`src/rtl/micro_sequencer_if.sv`:
```
// Control-side bundle between the microcode ROM / dispatch tables and the sequencer.
interface micro_sequencer_if #(
    parameter int UPC_W  = 5,
    parameter int CYC_W  = 8,
    parameter int ICNT_W = 16
);
    logic [1:0]        addr_ctl;
    logic              stall;
    logic [UPC_W-1:0]  dt1_addr;
    logic              dt1_valid;
    logic [UPC_W-1:0]  dt2_addr;
    logic              dt2_valid;
    logic [UPC_W-1:0]  upc;
    logic              instr_done;
    logic              illegal;
    logic [CYC_W-1:0]  ucycle_cnt;
    logic [ICNT_W-1:0] instr_count;

    modport master (
        output addr_ctl, stall, dt1_addr, dt1_valid, dt2_addr, dt2_valid,
        input  upc, instr_done, illegal, ucycle_cnt, instr_count
    );

    modport slave (
        input  addr_ctl, stall, dt1_addr, dt1_valid, dt2_addr, dt2_valid,
        output upc, instr_done, illegal, ucycle_cnt, instr_count
    );
endinterface

```
`src/rtl/micro_sequencer.sv`:
```
// Microprogram sequencer: registers the uPC and selects fetch / next / dispatch targets,
// with per-instruction microcycle count, retired-instruction count and sticky illegal flag.
module micro_sequencer #(
    parameter int               UPC_W     = 5,
    parameter logic [UPC_W-1:0] TRAP_ADDR = '1,
    parameter int               CYC_W     = 8,
    parameter int               ICNT_W    = 16
) (
    input  logic               clk,
    input  logic               rst_n,
    micro_sequencer_if.slave   bus
);
    typedef enum logic [1:0] {
        CTL_FETCH = 2'b00,
        CTL_DISP1 = 2'b01,
        CTL_DISP2 = 2'b10,
        CTL_NEXT  = 2'b11
    } ctl_e;

    ctl_e              ctl;
    logic [UPC_W-1:0]  upc;
    logic              instr_done;
    logic              illegal;
    logic [CYC_W-1:0]  ucycle_cnt;
    logic [ICNT_W-1:0] instr_count;

    assign ctl = ctl_e'(bus.addr_ctl);

    always_ff @(posedge clk) begin
        if (!rst_n) begin
            upc         <= '0;
            instr_done  <= 1'b0;
            illegal     <= 1'b0;
            ucycle_cnt  <= '0;
            instr_count <= '0;
        end else if (bus.stall) begin
            instr_done <= 1'b0;
        end else begin
            instr_done <= 1'b0;
            case (ctl)
                CTL_NEXT: upc <= upc + UPC_W'(1);
                CTL_DISP1: begin
                    if (bus.dt1_valid) begin
                        upc <= bus.dt1_addr;
                    end else begin
                        upc     <= TRAP_ADDR;
                        illegal <= 1'b1;
                    end
                end
                CTL_DISP2: begin
                    if (bus.dt2_valid) begin
                        upc <= bus.dt2_addr;
                    end else begin
                        upc     <= TRAP_ADDR;
                        illegal <= 1'b1;
                    end
                end
                default: begin
                    upc         <= '0;
                    instr_done  <= 1'b1;
                    instr_count <= instr_count + ICNT_W'(1);
                end
            endcase
            // Microcycle count restarts on fetch, otherwise saturates at all-ones.
            if (ctl == CTL_FETCH) begin
                ucycle_cnt <= '0;
            end else if (ucycle_cnt != '1) begin
                ucycle_cnt <= ucycle_cnt + CYC_W'(1);
            end
        end
    end

    assign bus.upc         = upc;
    assign bus.instr_done  = instr_done;
    assign bus.illegal     = illegal;
    assign bus.ucycle_cnt  = ucycle_cnt;
    assign bus.instr_count = instr_count;
endmodule
```
`src/flat_wrapper.sv`:
```
// flat-port wrapper written by rule: the top's interface ports become plain ports
module micro_sequencer_flat 
#(
    parameter int               UPC_W     = 5,
    parameter logic [UPC_W-1:0] TRAP_ADDR = '1,
    parameter int               CYC_W     = 8,
    parameter int               ICNT_W    = 16
)
  (clk, rst_n, bus_addr_ctl, bus_stall, bus_dt1_addr, bus_dt1_valid, bus_dt2_addr, bus_dt2_valid, bus_upc, bus_instr_done, bus_illegal, bus_ucycle_cnt, bus_instr_count);
  micro_sequencer_if #(.UPC_W(UPC_W), .CYC_W(CYC_W), .ICNT_W(ICNT_W)) bus_i ();
  input  logic clk;
  input  logic rst_n;
  input wire logic [$bits(bus_i.addr_ctl)-1:0] bus_addr_ctl;
  input wire logic [$bits(bus_i.stall)-1:0] bus_stall;
  input wire logic [$bits(bus_i.dt1_addr)-1:0] bus_dt1_addr;
  input wire logic [$bits(bus_i.dt1_valid)-1:0] bus_dt1_valid;
  input wire logic [$bits(bus_i.dt2_addr)-1:0] bus_dt2_addr;
  input wire logic [$bits(bus_i.dt2_valid)-1:0] bus_dt2_valid;
  output wire logic [$bits(bus_i.upc)-1:0] bus_upc;
  output wire logic [$bits(bus_i.instr_done)-1:0] bus_instr_done;
  output wire logic [$bits(bus_i.illegal)-1:0] bus_illegal;
  output wire logic [$bits(bus_i.ucycle_cnt)-1:0] bus_ucycle_cnt;
  output wire logic [$bits(bus_i.instr_count)-1:0] bus_instr_count;
  assign bus_i.addr_ctl = bus_addr_ctl;
  assign bus_i.stall = bus_stall;
  assign bus_i.dt1_addr = bus_dt1_addr;
  assign bus_i.dt1_valid = bus_dt1_valid;
  assign bus_i.dt2_addr = bus_dt2_addr;
  assign bus_i.dt2_valid = bus_dt2_valid;
  assign bus_upc = bus_i.upc;
  assign bus_instr_done = bus_i.instr_done;
  assign bus_illegal = bus_i.illegal;
  assign bus_ucycle_cnt = bus_i.ucycle_cnt;
  assign bus_instr_count = bus_i.instr_count;
  micro_sequencer #(.UPC_W(UPC_W), .TRAP_ADDR(TRAP_ADDR), .CYC_W(CYC_W), .ICNT_W(ICNT_W)) u_core (.clk(clk), .rst_n(rst_n), .bus(bus_i));
endmodule
```
`config.mk`:
```
export PLATFORM = ihp-sg13g2
export DESIGN_NAME = micro_sequencer_flat
export DESIGN_NICKNAME = d
export VERILOG_FILES = /design/src/rtl/micro_sequencer_if.sv /design/src/rtl/micro_sequencer.sv /design/src/flat_wrapper.sv
export SDC_FILE = /design/constraint.sdc
export NUM_CORES = 1
export LEC_CHECK = 0
export BUFFER_PORTS_ARGS = -buffer_cell sg13g2_buf_2
export CORE_MARGIN = 17
export CORE_UTILIZATION = 35
export CTS_CLUSTER_DIAMETER = 80
export DETAILED_ROUTE_END_ITERATION = 8
export GPL_ROUTABILITY_DRIVEN = 0
export SLEW_MARGIN = 25
export SYNTH_ARGS = -nofsm -noshare
export SYNTH_HDL_FRONTEND = slang
export SYNTH_SLANG_ARGS = --single-unit
```
`constraint.sdc`:
```
create_clock -name clk -period 1.1 [get_ports clk]
set_input_delay 0 -clock clk [delete_from_list [all_inputs] [get_ports clk]]
set_output_delay 0 -clock clk [all_outputs]
set_load 0.005 [all_outputs]
```
==> results.json <==
{
  "instances_no_fill": 304,
  "grt_pass1_wl_um": 9230,
  "synth_mux_area_frac": 0.0174,
  "crit_type": "reg2reg",
  "grt_usage": 0.0514,
  "status": "complete, no violations",
  "required_ns": 1.20,
  "clock_skew_ns": 0.00655,
  "fill_cells": 534,
  "place_ws_ns": 0.0504,
  "switching_power_uw": 388,
  "tap-cell-count": 0,
  "numCtsBuffers": 9,
  "leakagePower_uw": 0.292,
  "drc": 0,
  "grt_overflow": 0,
  "yosys.area_share.simple": 0.257,
  "critPathCapture": "u_core.bus.instr_count[10]$_SDFFE_PN0P_",
  "synth_comb_area_leader": "simple AND/OR/NAND/NOR gates",
  "worstSetupEndpointType": "flip-flop",
  "period_needed_ns": 1.03,
  "metal3_usage": 0.0861,
  "area_growth_pct": 29.7,
  "pwr_density_cell_nw_per_um2": 583,
  "worst_slack_ns": 0.0709,
  "synth-compound-area-share": 0.157,
  "peakVddDrop_v": 0.00368,
  "p_total_uw": 2360,
  "synthTopCellsByCount": "31 x dfrbpq_1, 20 x a21oi_1, 19 x o21ai_1",
  "grtUsagemetal4": 0,
  "start_kind": "flip-flop",
  "routed_wirelength_um": 6000,
  "busiest_layer": "Metal2",
  "rsz0062_at_grt": "false",
  "drive_above_1_share": 0.230,
  "fin_util": 0.475,
  "syn-instance-count": 198,
  "drtIter0Drc": 52,
  "wl_per_cell_um": 19.7,
  "worst_hold_slack_ns": 0.0303,
  "cts_max_level": 3,
  "comb_power_share": 0.060,
  "p_int_uw": 1970,
  "seq_area_frac_synth": 0.486,
  "start_util": 0.366,
  "hpwl_um": 4660,
  "final_nets": 316,
  "vias": 1604,
  "io_buffers": 47,
  "io_pins": 48,
  "synth_seq_cells": 31,
  "maxCapViolations": 0,
  "cts.sinks": 31,
  "ant_nets": 0,
  "die_h_um": 128,
  "hold_path_depth": 3,
  "dieArea_um2": 16500,
  "seqPwrFrac": 0.661,
  "root_buffer": "buf_4",
  "path_clk_slew_ns": 0.04,
  "core_area_um2": 8530,
  "worstPathArrival_ns": 1.13,
  "grt_pass1_vias": 1639,
  "synth_area_um2": 3120,
  "r2r_slack_ns": 0.07,
  "clock_path_buffers": 2,
  "synth-xor-area-share": 0.0232,
  "die_w_um": 128,
  "clockPowerShare": 0.279,
  "finalHoldViolations": 0,
  "report.final.setup_viol": 0,
  "max-slew-margin-rel": 0.898,
  "dr.pass1.iters": 4,
  "syn_area_per_cell_um2": 15.8,
  "ys.flop_type": "dfrbpq_1",
  "post-synth-top-area-fraction": 0.486,
  "cts_tree": "built",
  "diodes": 0,
  "place_inst": 284,
  "use_metal2": 0.124,
  "min_path_type": "in2reg",
  "synth_area_leaders": "dfrbpq_1 49%, a21oi_1 5.8%, o21ai_1 5.5%, nor2_1 3.3%, nand2b_1 2.9%",
  "rr_endpoint": "u_core.bus.instr_count[10]$_SDFFE_PN0P_",
  "drv_slew": 0,
  "fin_crit_sh": 0.936,
  "antenna_found_initial": 0,
  "yosysMostFrequentCell": "dfrbpq_1",
  "tightest_slew_ns": 0.257,
  "yosysUniqueCellTypes": 29,
  "synth_top_area_cell": "dfrbpq_1",
  "switching_share": 0.164,
  "grt_max_degree": 9,
  "drv_fanout": 0,
  "vias_per_cell": 5.28,
  "cp_max_fo": 8,
  "rows": 24,
  "rr_worst_depth": 6,
  "fmax_mhz": 972,
  "yosysWarnings": 1,
  "crit_path_start": "u_core.bus.instr_count[2]$_SDFFE_PN0P_",
  "clk_latency_ns": 0.23,
  "rr_startpoint": "u_core.bus.instr_count[2]$_SDFFE_PN0P_"
}
worst min path at each step:
stage,from,endpoint,slack [ns]
3_3_place_gp,rst_n,u_core.bus.illegal$_SDFFE_PN0P_,0.22
4_1_cts,bus_stall,u_core.bus.ucycle_cnt[0]$_SDFFE_PN0P_,0.02
6_report,bus_stall,u_core.bus.ucycle_cnt[0]$_SDFFE_PN0P_,0.03
5_1_grt,bus_stall,u_core.bus.ucycle_cnt[0]$_SDFFE_PN0P_,0.03
2_1_floorplan,u_core.bus.instr_done$_SDFF_PP0_,bus_instr_done,0.16
3_5_place_dp,u_core.bus.instr_done$_SDFF_PP0_,bus_instr_done,0.22
power by group through the flow:
| stage | Clock [µW] | Combinational [µW] | Sequential [µW] |
|---|---|---|---|
| global route | 741 | 159 | 1560 |
| finish | 659 | 141 | 1560 |
| detailed placement | 0 | 138 | 1580 |
| global placement | 0 | 137 | 1580 |
| CTS | 684 | 141 | 1560 |
| floorplan | 0 | 74.6 | 1580 |
registers in the layout, indices dropped and copies added (netlist names):
signal / flops
u_core.bus.ucycle_cnt: 8
u_core.bus.upc: 5
u_core.bus.instr_count: 16
u_core.bus.instr_done: 1
u_core.bus.illegal: 1
cell families after synthesis:
family,Yosys count
other cells,1
mux,3
buf+inv,23
compound gates,50
xor+xnor,5
flops,31
simple gates,85
metal layers:
| metal | wire [µm] | up-vias |
|---|---|---|
| Metal4 | 70 | 0 |
| Metal5 | 0 | - |
| Metal2 | 3040 | 700 |
| Metal3 | 2890 | 15 |
| Metal1 | - | 889 |
final cells by class:
| class | count | area (µm²) | share of cell area |
|---|---|---|---|
| Tie cell | 31 | 225 | 0.0555 |
| Sequential cell | 31 | 1530 | 0.376 |
| Clock buffer | 15 | 174 | 0.0430 |
| Timing Repair Buffer | 67 | 606 | 0.150 |
| Multi-Input combinational cell | 143 | 1430 | 0.353 |
| Inverter | 16 | 87.1 | 0.0215 |
| Clock inverter | 1 | 5.44 | 0.00134 |
critical path, cell delays in order, from the launching register on:
cell,delay [ns]
dfrbpq_1,0.22
and2_1,0.11
nand4_1,0.12
buf_4,0.11
buf_2,0.11
or3_1,0.15
a21oi_1,0.08
stage by stage:
| step | setup TNS (ns) | instance area, µm² |
|---|---|---|
| final | 0 | 4050 |
| after global routing | 0 | 4050 |
| after CTS | 0 | 4010 |
| after detailed placement | 0 | 3810 |
| after global placement | 0 | 3810 |
| after floorplan | -0.0230 | 3350 |
layout by cell type, fill, tap and decap left out, types with 4 or more instances in the layout:
cell,synthesis,layout
and2_1,8,8
buf_4,3,12
nor3_1,9,8
buf_1,3,20
nand2b_1,10,10
nor2_1,14,14
a21o_1,4,4
inv_1,16,17
nand2_1,9,9
buf_2,0,49
nand3_1,7,7
tiehi,1,31
or3_1,5,5
nor2b_1,4,4
o21ai_1,19,19
a21oi_1,20,20
dfrbpq_2,0,4
nand4_1,6,6
a22oi_1,4,4
dfrbpq_1,31,27
repair_timing:
item / 4_1_cts / 5_1_grt
setup buffers: 0 / 3
hold buffers: 1 / 0
endpoints found under the setup margin: 0 / 7
endpoints found under the hold margin: 3 / 0
resized for setup: 0 / 2
(Power assumes the default switching activity.)
